**config.mk**
```make
export PLATFORM = ihp-sg13g2
export DESIGN_NAME = instr_fetch
export DESIGN_NICKNAME = d
export VERILOG_FILES = /design/src/rtl/instr_fetch_pkg.sv /design/src/rtl/instr_fetch_pc_next.sv /design/src/rtl/instr_fetch.sv
export SDC_FILE = /design/constraint.sdc
export NUM_CORES = 1
export LEC_CHECK = 0
export BUFFER_PORTS_ARGS = -buffer_cell sg13g2_buf_4
export CAP_MARGIN = 20
export CELL_PAD_IN_SITES_DETAIL_PLACEMENT = 0
export CELL_PAD_IN_SITES_GLOBAL_PLACEMENT = 1
export CORE_ASPECT_RATIO = 2
export CORE_MARGIN = 20
export CORE_UTILIZATION = 33
export CTS_CLUSTER_DIAMETER = 30
export DETAILED_ROUTE_END_ITERATION = 8
export GPL_ROUTABILITY_DRIVEN = 0
export HOLD_SLACK_MARGIN = 0.06
export PLACE_DENSITY_LB_ADDON = 0.1
export SLEW_MARGIN = 20
export SYNTH_ARGS = -nofsm -noshare
export SYNTH_HDL_FRONTEND = slang
export SYNTH_HIERARCHICAL = 1
export SYNTH_SLANG_ARGS = --single-unit
export TNS_END_PERCENT = 30
```
**constraint.sdc**
```tcl
create_clock -name clk -period 6.4 [get_ports clk]
set_input_delay 1.28 -clock clk [delete_from_list [all_inputs] [get_ports clk]]
set_output_delay 1.28 -clock clk [all_outputs]
set_load 0.01 [all_outputs]
```
**src/rtl/instr_fetch_pkg.sv**
```systemverilog
// instr_fetch_pkg: shared state encoding, PC defaults and opcode constants for the fetch unit.
package instr_fetch_pkg;

    typedef enum logic {
        FETCH = 1'b0,
        ISSUE = 1'b1
    } state_e;

    localparam logic [31:0] RESET_PC = 32'h0000_0000;
    localparam logic [31:0] PC_INC   = 32'd4;

    localparam logic [5:0] OP_BEQ    = 6'b100000;
    localparam logic [5:0] OP_BNE    = 6'b101000;
    // Jump opcodes are 0100xx: match on the upper four bits only.
    localparam logic [5:0] OP_J      = 6'b010000;
    localparam logic [5:0] OP_J_MASK = 6'b111100;

endpackage

```
**src/rtl/instr_fetch_pc_next.sv**
```systemverilog
// pc_next: combinational next-PC selection (jump over taken branch over sequential).
module pc_next
    import instr_fetch_pkg::*;
#(
    parameter logic [31:0] PC_INC = instr_fetch_pkg::PC_INC
) (
    input  logic [31:0] PC,
    input  logic [31:0] Instr,
    input  logic        Jump,
    input  logic        Branch,
    input  logic        Zero,
    output logic [31:0] next_pc
);

    logic [31:0] pc4;
    logic [31:0] br_off;
    logic        taken;
    logic        unused_instr;

    assign pc4    = PC + PC_INC;
    assign br_off = {{14{Instr[15]}}, Instr[15:0], 2'b00};
    // Instr[29] separates bne (1, taken on !Zero) from beq (0, taken on Zero).
    assign taken  = Branch && (Instr[29] ? !Zero : Zero);

    assign next_pc = Jump  ? {pc4[31:28], Instr[25:0], 2'b00} :
                     taken ? pc4 + br_off : pc4;

    assign unused_instr = ^{Instr[31:30], Instr[28:26]};

endmodule

```
**src/rtl/instr_fetch.sv**
```systemverilog
// instr_fetch: two-state fetch/issue unit that requests an instruction word,
// holds it for decode until released, then advances the PC.
module instr_fetch
    import instr_fetch_pkg::*;
#(
    parameter logic [31:0] RESET_PC = instr_fetch_pkg::RESET_PC,
    parameter logic [31:0] PC_INC   = instr_fetch_pkg::PC_INC
) (
    input  logic        clk,
    input  logic        reset,
    output logic        imem_req,
    output logic [31:0] imem_addr,
    input  logic        imem_ready,
    input  logic [31:0] imem_rdata,
    output logic [31:0] Instr,
    output logic [5:0]  opcode,
    output logic [31:0] PC,
    output logic        instr_valid,
    input  logic        Jump,
    input  logic        Branch,
    input  logic        Zero,
    input  logic        stall
);

    state_e      state_q, state_d;
    logic [31:0] pc_q, pc_d;
    logic [31:0] instr_q, instr_d;
    logic        valid_q, valid_d;
    logic [31:0] next_pc;

    pc_next #(.PC_INC(PC_INC)) u_pc_next (
        .PC      (pc_q),
        .Instr   (instr_q),
        .Jump    (Jump),
        .Branch  (Branch),
        .Zero    (Zero),
        .next_pc (next_pc)
    );

    always_ff @(posedge clk) begin
        if (reset) begin
            state_q <= FETCH;
            pc_q    <= RESET_PC;
            instr_q <= '0;
            valid_q <= 1'b0;
        end else begin
            state_q <= state_d;
            pc_q    <= pc_d;
            instr_q <= instr_d;
            valid_q <= valid_d;
        end
    end

    always_comb begin
        state_d = state_q;
        pc_d    = pc_q;
        instr_d = instr_q;
        valid_d = valid_q;
        if (state_q == FETCH) begin
            if (imem_ready) begin
                instr_d = imem_rdata;
                valid_d = 1'b1;
                state_d = ISSUE;
            end
        end else if (!stall) begin
            pc_d    = next_pc;
            valid_d = 1'b0;
            state_d = FETCH;
        end
    end

    assign imem_req    = (state_q == FETCH);
    assign imem_addr   = pc_q;
    assign PC          = pc_q;
    assign Instr       = instr_q;
    assign opcode      = instr_q[31:26];
    assign instr_valid = valid_q;

endmodule

```
### Word level (Yosys, flattened, before mapping)

Cells that the tools add are included.

| storage, ports and cells | value |
|---|---|
| register bits after elaboration | 66 |
| latch bits | 0 |
| bits in writable memories | 0 |
| ROM bits | 0 |
| input bits | 39 |
| output and inout port bits | 104 |
| word-level logic and storage cells | 24 |
| memories kept | 0 |

| cells by class | value |
|---|---|
| add/sub/neg operators | 2 |
| $mul | 0 |
| div/mod/pow operators | 0 |
| $lt $le $gt $ge | 0 |
| eq/ne operators | 1 |
| shift-type cells | 0 |
| muxes and demuxes | 9 |
| bitwise gates (word level) | 2 |
| reductions and logical operators | 6 |

Operators by type and width:

| kind | count |
|---|---|
| two-way mux 32 bit | 2 |
| adder 32 x 3 -> 32 bit, second input constant | 1 |
| adder 32 bit | 1 |
| two-way mux 1 bit | 7 |
| AND reduction 2 bit | 3 |
| inequality test 2 bit, second input constant | 1 |
| inverter 1 bit | 2 |
| nonzero test 2 bit | 1 |
| logical AND 1 bit | 1 |
| zero test 1 bit | 1 |

### Depth between registers and ports, before layout

Gate-level depths: netlist of the first run.

| depth | value |
|---|---|
| depth in word-level cells | 5 |
| depth in mapped cells | 18 |
| gate-level depth less buffers | 13 |

### By module

The synthesis of the first run kept the hierarchy.

Modules (own cells, without submodules):

| module | times used | cells each | area each (sq um) | seq. area each (sq um) |
|---|---|---|---|---|
| pc_next | 1 | 601 | 6277.1 | 0.0 |
| instr_fetch | 1 | 328 | 5686.3 | 3233.3 |

### Worst setup path before layout of the first run

No wires, ideal clock.

| timing path | value |
|---|---|
| path type | register to register |
| start | register pc_q[5] (netlist: PC[5]) |
| end | register pc_q[21] (netlist: PC[21]) |
| setup time | 0.124 ns |
| arrival | 2.357 ns |
| data required time | 6.276 ns |
| slack | 3.919 ns |
| cell stages (with the launch flop) | 17 |
| buffers on the path | 3 |
| clock period less this slack | 2.481 ns |
| path through | dfrbpq_1 -> buf_8 -> nand4_1 -> buf_4 -> nor4_1 -> xnor2_1 -> xnor2_1 -> nor4_2 -> a221oi_1 -> nor4_2 -> and2_1 -> buf_8 -> a21o_1 -> mux2_1 -> a221oi_1 -> nand2_1 -> a21oi_1 |

| on the way | value |
|---|---|
| cells in the longest elaborated chain, start to end | 4 |

RTL lines:

| what | line | source |
|---|---|---|
| start: declaration | instr_fetch.sv:26 | `logic [31:0] pc_q, pc_d;` |
| start signal: assignment | instr_fetch.sv:48 | `pc_q <= pc_d;` |
| adder 32 x 3 -> 32 bit (*) | instr_fetch_pc_next.sv:20 | `assign pc4 = PC + PC_INC;` |
| adder 32 bit | instr_fetch_pc_next.sv:26 | `taken ? pc4 + br_off : pc4;` |
| two-way mux 32 bit (*) | instr_fetch_pc_next.sv:26 |  |
| two-way mux 32 bit (*) | instr_fetch_pc_next.sv:25 | `assign next_pc = Jump ? {pc4[31:28], Instr[25:0], 2'b00} :` |
| net next_pc[21] | instr_fetch.sv:29 | `logic [31:0] next_pc;` |

Mark *: on every way through the listed nets, which the timed path passes. The rest lies on a longest branch.
A chain may end at the register's enable or synchronous reset.

### Worst setup path in the final report of the first run

Ends and elaborated chain as after synthesis.

==> impl_metrics.ini, run 1 <==
[status]
status = complete, but fails checks
violations = fanout limit

[hold_path]
min_from = instr_valid
hold_class = flip-flop to flip-flop
hold_depth = 2
min_to = instr_valid

[clocking]
ctsResizeCount = 0
cts_root_buffer = buf_8
cts.htree.levels = 4
clock-sinks = 66
cts_setup_buffers = 0
cts_inserted_buffers = 17
cts_buffer_depth = 2
cts_tree = done
postCtsHoldBufs = 0
clk_latency_ns = 0.31
clkTransAtPathRegs_ns = 0.03

[worst_setup_path]
r2r_start = PC[5]
r2r_slack_ns = 3.04
cp.required_ns = 6.57
worst_r2r_path_depth = 16
worstPathMaxFanout = 8
r2r_end = PC[21]
critPathKind = flip-flop to flip-flop
endpoint_kind = flip-flop
startpoint_type = flip-flop
arrival_ns = 3.53

[synth]
syn_area_per_cell_sq_um = 12.9
yosys.area.top_type = dfrbpq_1
synth_warnings = 4
synthSimpleGateAreaFrac = 0.307
synthCells = 929
ys_ff_latch = 66
synth_comb_area_leader = simple AND/OR/NAND/NOR gates
ys.flop_type = dfrbpq_1
synth_area_leaders = dfrbpq_1 27%, nand2_1 9.5%, a21oi_1 6.6%
ys_types = 41
synth_top_area_share = 0.270
synthMuxAreaShare = 0.0294
synth_compound_area_frac = 0.215
synth-xor-area-share = 0.0485
synthesis.area_sq_um = 12000
yosysSeqAreaShare = 0.270

[cells_and_area]
layout_commonest_cell = nand2_1
layout.cells.most_common_list = 156 x nand2_1, 142 x buf_4, 87 x a21oi_1
fin_area_sq_um = 14600
final_nets = 1156
n_antenna_cell = 0
utilization = 0.409
stdcell_count = 1129
drive_above_1_share = 0.207
areaGrowthSynthToFinish_pct = 21.7

[sta]
tns_ns = 0
hold_viol = 0
setup_violations = 0
worst_slew_margin_rel = 0.778
worst_pin_slew_ns = 0.558
min_period_ns = 3.36
fmax_mhz = 297
skew_ns = 0.00948
fin_crit_sh = 0.526
drv_fanout = 1
drv_slew = 0
worst_hold_slack_ns = 0.307
setup_ws_ns = 3.04
grt_setup_unrepaired = false

[drt]
routed_via_density = 6.13
ant_nets = 0
vias = 6923
drcViolationCount = 0
drt-total-wl_um = 33600
wl_metal2_um = 20400
wl_metal3_um = 12100
drt-initial-drc-count = 369
top_layer = Metal4
metal4_length_um = 1110
wl_per_cell_um = 29.8
first_pass_iters = 4

[pwr]
power.switching_uw = 269
clockPowerShare = 0.432
ir_worst_vdd_v = 0.00299
seqPwrFrac = 0.458
pwr-share-comb = 0.109
p_sw_frac = 0.209
internal-power_mw = 1.02
cellLeakagePower_nw = 1370
power_mw = 1.29
p_per_area_nw_per_um2 = 88.3

[floorplan]
coreArea_sq_um = 35600
start_util = 0.336
ioPinCount = 143
die_h_um = 309
rows = 70
dieWidth_um = 175
die-area_sq_um = 54000
n_tap_cell = 0

[global_routing]
first_global_vias = 6734
antenna_found_initial = 0
grt_pass1_wl_um = 50400
grt.total_usage = 0.0845
overflow = 0
grt_start_max_net_pins = 17

[place]
placed_cells = 1098
portBuffers = 142
dp_hpwl_um = 27800
pre_cts_ws_ns = 3.05
placed_area_sq_um = 13700

[flow_run]
maxCapViolations = 0
## power groups by stage
stage	Clock (mW)	Combinational, mW	Sequential [mW]
2_1_floorplan	0	0.0871	0.590
3_5_place_dp	0	0.142	0.595
4_1_cts	0.569	0.143	0.590
5_1_grt	0.589	0.157	0.591
3_3_place_gp	0	0.142	0.595
6_report	0.556	0.140	0.589
## metal layers
layer | global-route usage | vias up
Metal1 | - | 3553
Metal2 | 0.253 | 3214
Metal3 | 0.104 | 156
Metal4 | 0 | 0
Metal5 | 0 | -
## flip-flops by register name (all words and copies together), names as in the netlist
name and flops:
Instr 32, PC 32, instr_valid 1, state_q 1
## worst max-delay path by stage
stage               startpoint  endpoint  slack (ns)
floorplan                PC[5]    PC[21]        3.92
finish                   PC[5]    PC[21]        3.04
global route             PC[5]    PC[21]        2.67
CTS                      PC[5]    PC[21]        3.02
detailed placement       PC[5]    PC[21]        3.05
global placement         PC[5]    PC[21]        3.13
## area by class of cell
cell class              instances  area [sq um]
inverters                      37           205
fillers                      2379         21000
multi-input cells             707          7180
clock inverters                14          76.2
repair buffers                222          2640
flip-flops and latches         66          3230
tie cells                      66           479
clock buffers                  17           749
## Yosys cell counts, drive strengths merged (20+ instances only)
master,n
dfrbpq,66
nor2,53
a21oi,117
buf,118
inv,37
a221oi,33
a22oi,20
nand3,26
o21ai,60
nor3,27
xnor2,27
nand2,187
and2,30
## worst max-delay path: stages, from the launching register on
cell      delay, ns
dfrbpq_1       0.20
buf_1          0.16
nand4_1        0.16
buf_1          0.19
buf_1          0.19
or2_1          0.14
a221oi_1       0.17
a21oi_1        0.11
a221oi_1       0.46
a221oi_1       0.21
nor4_2         0.37
and2_1         0.31
a21o_1         0.17
mux2_1         0.16
a221oi_1       0.09
nand2_1        0.08
a21oi_1        0.07
## logic make-up (layout without fill, tap and decap cells)
logic type | after synthesis | after routing
and+or+nand+nor | 412 | 412
AOI/OAI and AO/OA | 238 | 238
muxes | 17 | 17
other | 1 | 66
DFF | 66 | 66
xor gates and xnor gates | 40 | 40
buffers and inverters | 155 | 290
(Power assumes the default switching activity.)
==> run 2: changes to the inputs <==
==> constraint.sdc (replaced) <==
create_clock -name clk -period 2.96 [get_ports clk]
set_input_delay 0.592 -clock clk [delete_from_list [all_inputs] [get_ports clk]]
set_output_delay 0.592 -clock clk [all_outputs]
set_load 0.01 [all_outputs]
==> impl_metrics.ini, run 2 (synthesis gave the netlist of run 1 again) <==
[flow_run]
maxCapViolations = 0

[clocking]
clock-sinks = 66
cts_root_buffer = buf_8
cts_tree = done
cts_buffer_depth = 2
cts.htree.levels = 4
cts_inserted_buffers = 17
clkTransAtPathRegs_ns = 0.03
clk_latency_ns = 0.30

[sta]
worst_slew_margin_rel = 0.856
drv_fanout = 1
grt_setup_unrepaired = true
drv_slew = 0
min_period_ns = 2.75
fin_crit_sh = 0.929
setup_ws_ns = 0.210
hold_viol = 0
setup_violations = 0
fmax_mhz = 364
skew_ns = 0.00735
worst_hold_slack_ns = 0.314
tns_ns = 0
worst_pin_slew_ns = 0.362

[worst_setup_path]
startpoint_type = flip-flop
worstPathMaxFanout = 8
cp.required_ns = 3.13
critPathKind = flip-flop to flip-flop
arrival_ns = 2.92
endpoint_kind = flip-flop

[place]
placed_area_sq_um = 13900
placed_cells = 1124
portBuffers = 142
dp_hpwl_um = 28900
pre_cts_ws_ns = 0.217

[floorplan]
die_h_um = 309
ioPinCount = 143
rows = 70
coreArea_sq_um = 35600
die-area_sq_um = 54000
start_util = 0.336
n_tap_cell = 0
dieWidth_um = 175

[cells_and_area]
areaGrowthSynthToFinish_pct = 23.6
n_antenna_cell = 0
layout.cells.most_common_list = 156 x nand2_1, 142 x buf_4, 101 x buf_1
final_nets = 1183
drive_above_1_share = 0.208
stdcell_count = 1156
layout_commonest_cell = nand2_1
fin_area_sq_um = 14800
utilization = 0.416

[status]
status = complete, but fails checks
violations = fanout limit

[global_routing]
grt.total_usage = 0.0876
overflow = 0
first_global_vias = 6842
grt_start_max_net_pins = 17
antenna_found_initial = 0
grt_pass1_wl_um = 51700

[drt]
drcViolationCount = 0
routed_via_density = 6.13
drt-total-wl_um = 34500
wl_metal3_um = 11700
first_pass_iters = 5
metal4_length_um = 2500
ant_nets = 0
wl_metal2_um = 20300
drt-initial-drc-count = 504
wl_per_cell_um = 29.9
vias = 7083

[pwr]
cellLeakagePower_nw = 1360
power_mw = 2.77
ir_worst_vdd_v = 0.00309
p_per_area_nw_per_um2 = 188

[hold_path]
hold_class = flip-flop to flip-flop
==> run 2: metal layers <==
layer,part of all wire,track usage,vias up
Metal5,0,0,-
Metal4,0.072,0.0105,0
Metal3,0.34,0.103,248
Metal2,0.59,0.259,3235
Metal1,-,-,3600
==> run 2: what timing repair did <==
item | in CTS | in global routing
setup endpoints to repair | 0 | 6
endpoints found under the hold margin | 0 | 0
setup buffers | 0 | 1
resized for setup | 0 | 2
hold buffers | 0 | 0
==> run 2: power breakdown <==
part | internal [mW] | switching (mW)
registers | 1.25 | 0.0297
clock network | 0.823 | 0.370
logic | 0.129 | 0.178
total | 2.20 | 0.577
==> run 2: worst paths after layout <==
check             startpoint   endpoint  slack, ns  depth (start not counted)
hold reg to reg    Instr[22]  Instr[22]       0.31                          2
hold / removal     Instr[22]  Instr[22]       0.31                          2
setup / recovery       PC[2]     PC[19]       0.21                         14
setup reg to reg       PC[2]     PC[19]       0.21                         14
==> run 2: worst max-delay path, cell delays in order, from the launching register on <==
cell	delay, ns
dfrbpq_1	0.26
and4_2	0.29
nand2_1	0.18
nor4_1	0.22
nor3_1	0.13
a221oi_1	0.31
buf_1	0.19
a221oi_1	0.13
nand3b_1	0.21
a221oi_1	0.23
a21oi_1	0.08
xor2_1	0.12
o21ai_1	0.13
nand2_2	0.07
a21oi_2	0.06
==> run 2: layout make-up <==
| class | count | area [sq um] |
|---|---|---|
| fill | 2369 | 20800 |
| multi-input combinational | 707 | 7180 |
| sequential | 66 | 3230 |
| timing repair buffer | 249 | 2860 |
| clock buffer | 17 | 749 |
| tie | 66 | 479 |
| inverter | 37 | 205 |
| clock inverter | 14 | 76.2 |
==> run 3: changes to the inputs <==
--- a/config.mk
+++ b/config.mk
@@ -11,7 +11,7 @@
 export CELL_PAD_IN_SITES_GLOBAL_PLACEMENT = 1
 export CORE_ASPECT_RATIO = 2
 export CORE_MARGIN = 20
-export CORE_UTILIZATION = 33
+export CORE_UTILIZATION = 40
 export CTS_CLUSTER_DIAMETER = 30
 export DETAILED_ROUTE_END_ITERATION = 8
 export GPL_ROUTABILITY_DRIVEN = 0
==> impl_metrics.ini, run 3 (synthesis gave the netlist of run 1 again) <==
[drt]
ant_nets = 0
wl_metal3_um = 11800
drcViolationCount = 0
vias = 7140
wl_metal2_um = 18700
drt-initial-drc-count = 496
wl_per_cell_um = 28.6
routed_via_density = 6.19
first_pass_iters = 5
metal4_length_um = 2520
drt-total-wl_um = 33000

[worst_setup_path]
startpoint_type = flip-flop
crit_path_end = PC[31]
r2r_start = PC[8]
critPathKind = flip-flop to flip-flop
crit_chain = buf_2 > nand3_1 > o21ai_1 > and3_1 > a21oi_1 > nor4_2 > a221oi_1 > nor4_2 > buf_2 > nand2_2 > or4_1 > a21oi_1 > xnor2_1 > nand2_2 > a21oi_2
cp.required_ns = 3.14
arrival_ns = 2.91
endpoint_kind = flip-flop
worstPathMaxFanout = 7
cp_top_family = simple AND/OR/NAND/NOR gates
worst_r2r_path_depth = 15
r2r_end = PC[31]
crit_buf_inv = 2
path_depth = 15
r2r_slack_ns = 0.23
slowest_stage = nor4_2
slowest_delay_ns = 0.28
crit_start = PC[8]

[cells_and_area]
n_antenna_cell = 0
areaGrowthSynthToFinish_pct = 23.6
layout.cells.most_common_list = 156 x nand2_1, 143 x buf_4, 97 x buf_1
drive_above_1_share = 0.213
final_nets = 1181
layout_commonest_cell = nand2_1

[global_routing]
first_global_vias = 6717
overflow = 0
grt.total_usage = 0.0973
groute.layer.metal3.usage = 0.118
grt_start_max_net_pins = 17
antenna_found_initial = 0
use_metal4 = 0.00833
top_usage_layer = Metal2
use_metal2 = 0.283
grt_pass1_wl_um = 49100

[pwr]
cellLeakagePower_nw = 959
p_per_area_nw_per_um2 = 187
ir_worst_vdd_v = 0.00700

[hold_path]
hold_class = flip-flop to flip-flop

[sta]
grt_setup_unrepaired = false
setup_violations = 0
skew_ns = 0.00676
tns_ns = 0
fmax_mhz = 367
worst_pin_slew_ns = 0.559
min_period_ns = 2.73
drv_fanout = 1
worst_slew_margin_rel = 0.777
hold_viol = 0
fin_crit_sh = 0.921
drv_slew = 0
worst_hold_slack_ns = 0.315

[clocking]
cts_root_buffer = buf_8
cts_inserted_buffers = 17
cts.htree.levels = 4
clock-sinks = 66
clkTransAtPathRegs_ns = 0.03
cts_buffer_depth = 2
cts_tree = done
clk_latency_ns = 0.30

[floorplan]
coreArea_sq_um = 29000
dieWidth_um = 162
n_tap_cell = 0
die_h_um = 285
rows = 63
die-area_sq_um = 46200
start_util = 0.412
ioPinCount = 143

[place]
dp_hpwl_um = 27000
portBuffers = 142

[status]
violations = fanout limit
status = complete, but fails checks

[flow_run]
maxCapViolations = 0
==> run 3: cell types whose count changed in the layout (fill, tap and decap cells not counted), sizes merged <==
cell	change
buf	-2
==> run 3: layout make-up <==
cell class	count	area, sq um
Clock buffer	17	749
Clock inverter	14	76.2
Fill cell	1819	14200
Inverter	37	205
Multi-Input combinational cell	707	7200
Sequential cell	66	3230
Tie cell	66	479
Timing Repair Buffer	247	2840
==> run 3: metrics by stage <==
step	util	power [mW]	std cells	area (sq um)	worst slack (ns)
after floorplan	-	1.46	994	12400	0.479
after CTS	0.506	2.80	1147	14700	0.0872
after global routing	0.509	2.88	1154	14800	0.0360
after global placement	0.478	1.59	1116	13900	0.133
after detailed placement	0.478	1.59	1116	13900	0.104
final	0.509	2.77	1154	14800	0.233
==> run 3: timing repair <==
action	4_1_cts	5_1_grt
setup buffers	0	7
endpoints found under the setup margin	0	15
gates resized for setup	0	6
hold buffers	0	0
==> run 3: where the power goes <==
group          internal, mW  switching (mW)  total [mW]
sequential             1.25          0.0272        1.27
combinational         0.128           0.179       0.308
clock                 0.823           0.369        1.19
total                  2.20           0.575        2.77
==> run 3: how the worst min path moves through the flow <==
stage | from | to | slack, ns | cells after the start
after floorplan | instr_valid | instr_valid | 0.31 | 2
after global placement | Instr[25] | Instr[25] | 0.30 | 2
after detailed placement | Instr[19] | Instr[19] | 0.31 | 2
after CTS | Instr[25] | Instr[25] | 0.32 | 2
after global routing | Instr[25] | Instr[25] | 0.33 | 2
final | instr_valid | instr_valid | 0.32 | 2
==> run 3: tightest hold or removal path: stages (launching register included) <==
cell and delay [ns]:
dfrbpq_1 0.18, a21oi_1 0.07, nor2_1 0.03
==> run 3: routing by layer <==
| layer | part of all wire | vias up |
|---|---|---|
| Metal1 | - | 3612 |
| Metal2 | 0.57 | 3268 |
| Metal5 | 0 | - |
| Metal4 | 0.076 | 0 |
| Metal3 | 0.36 | 260 |
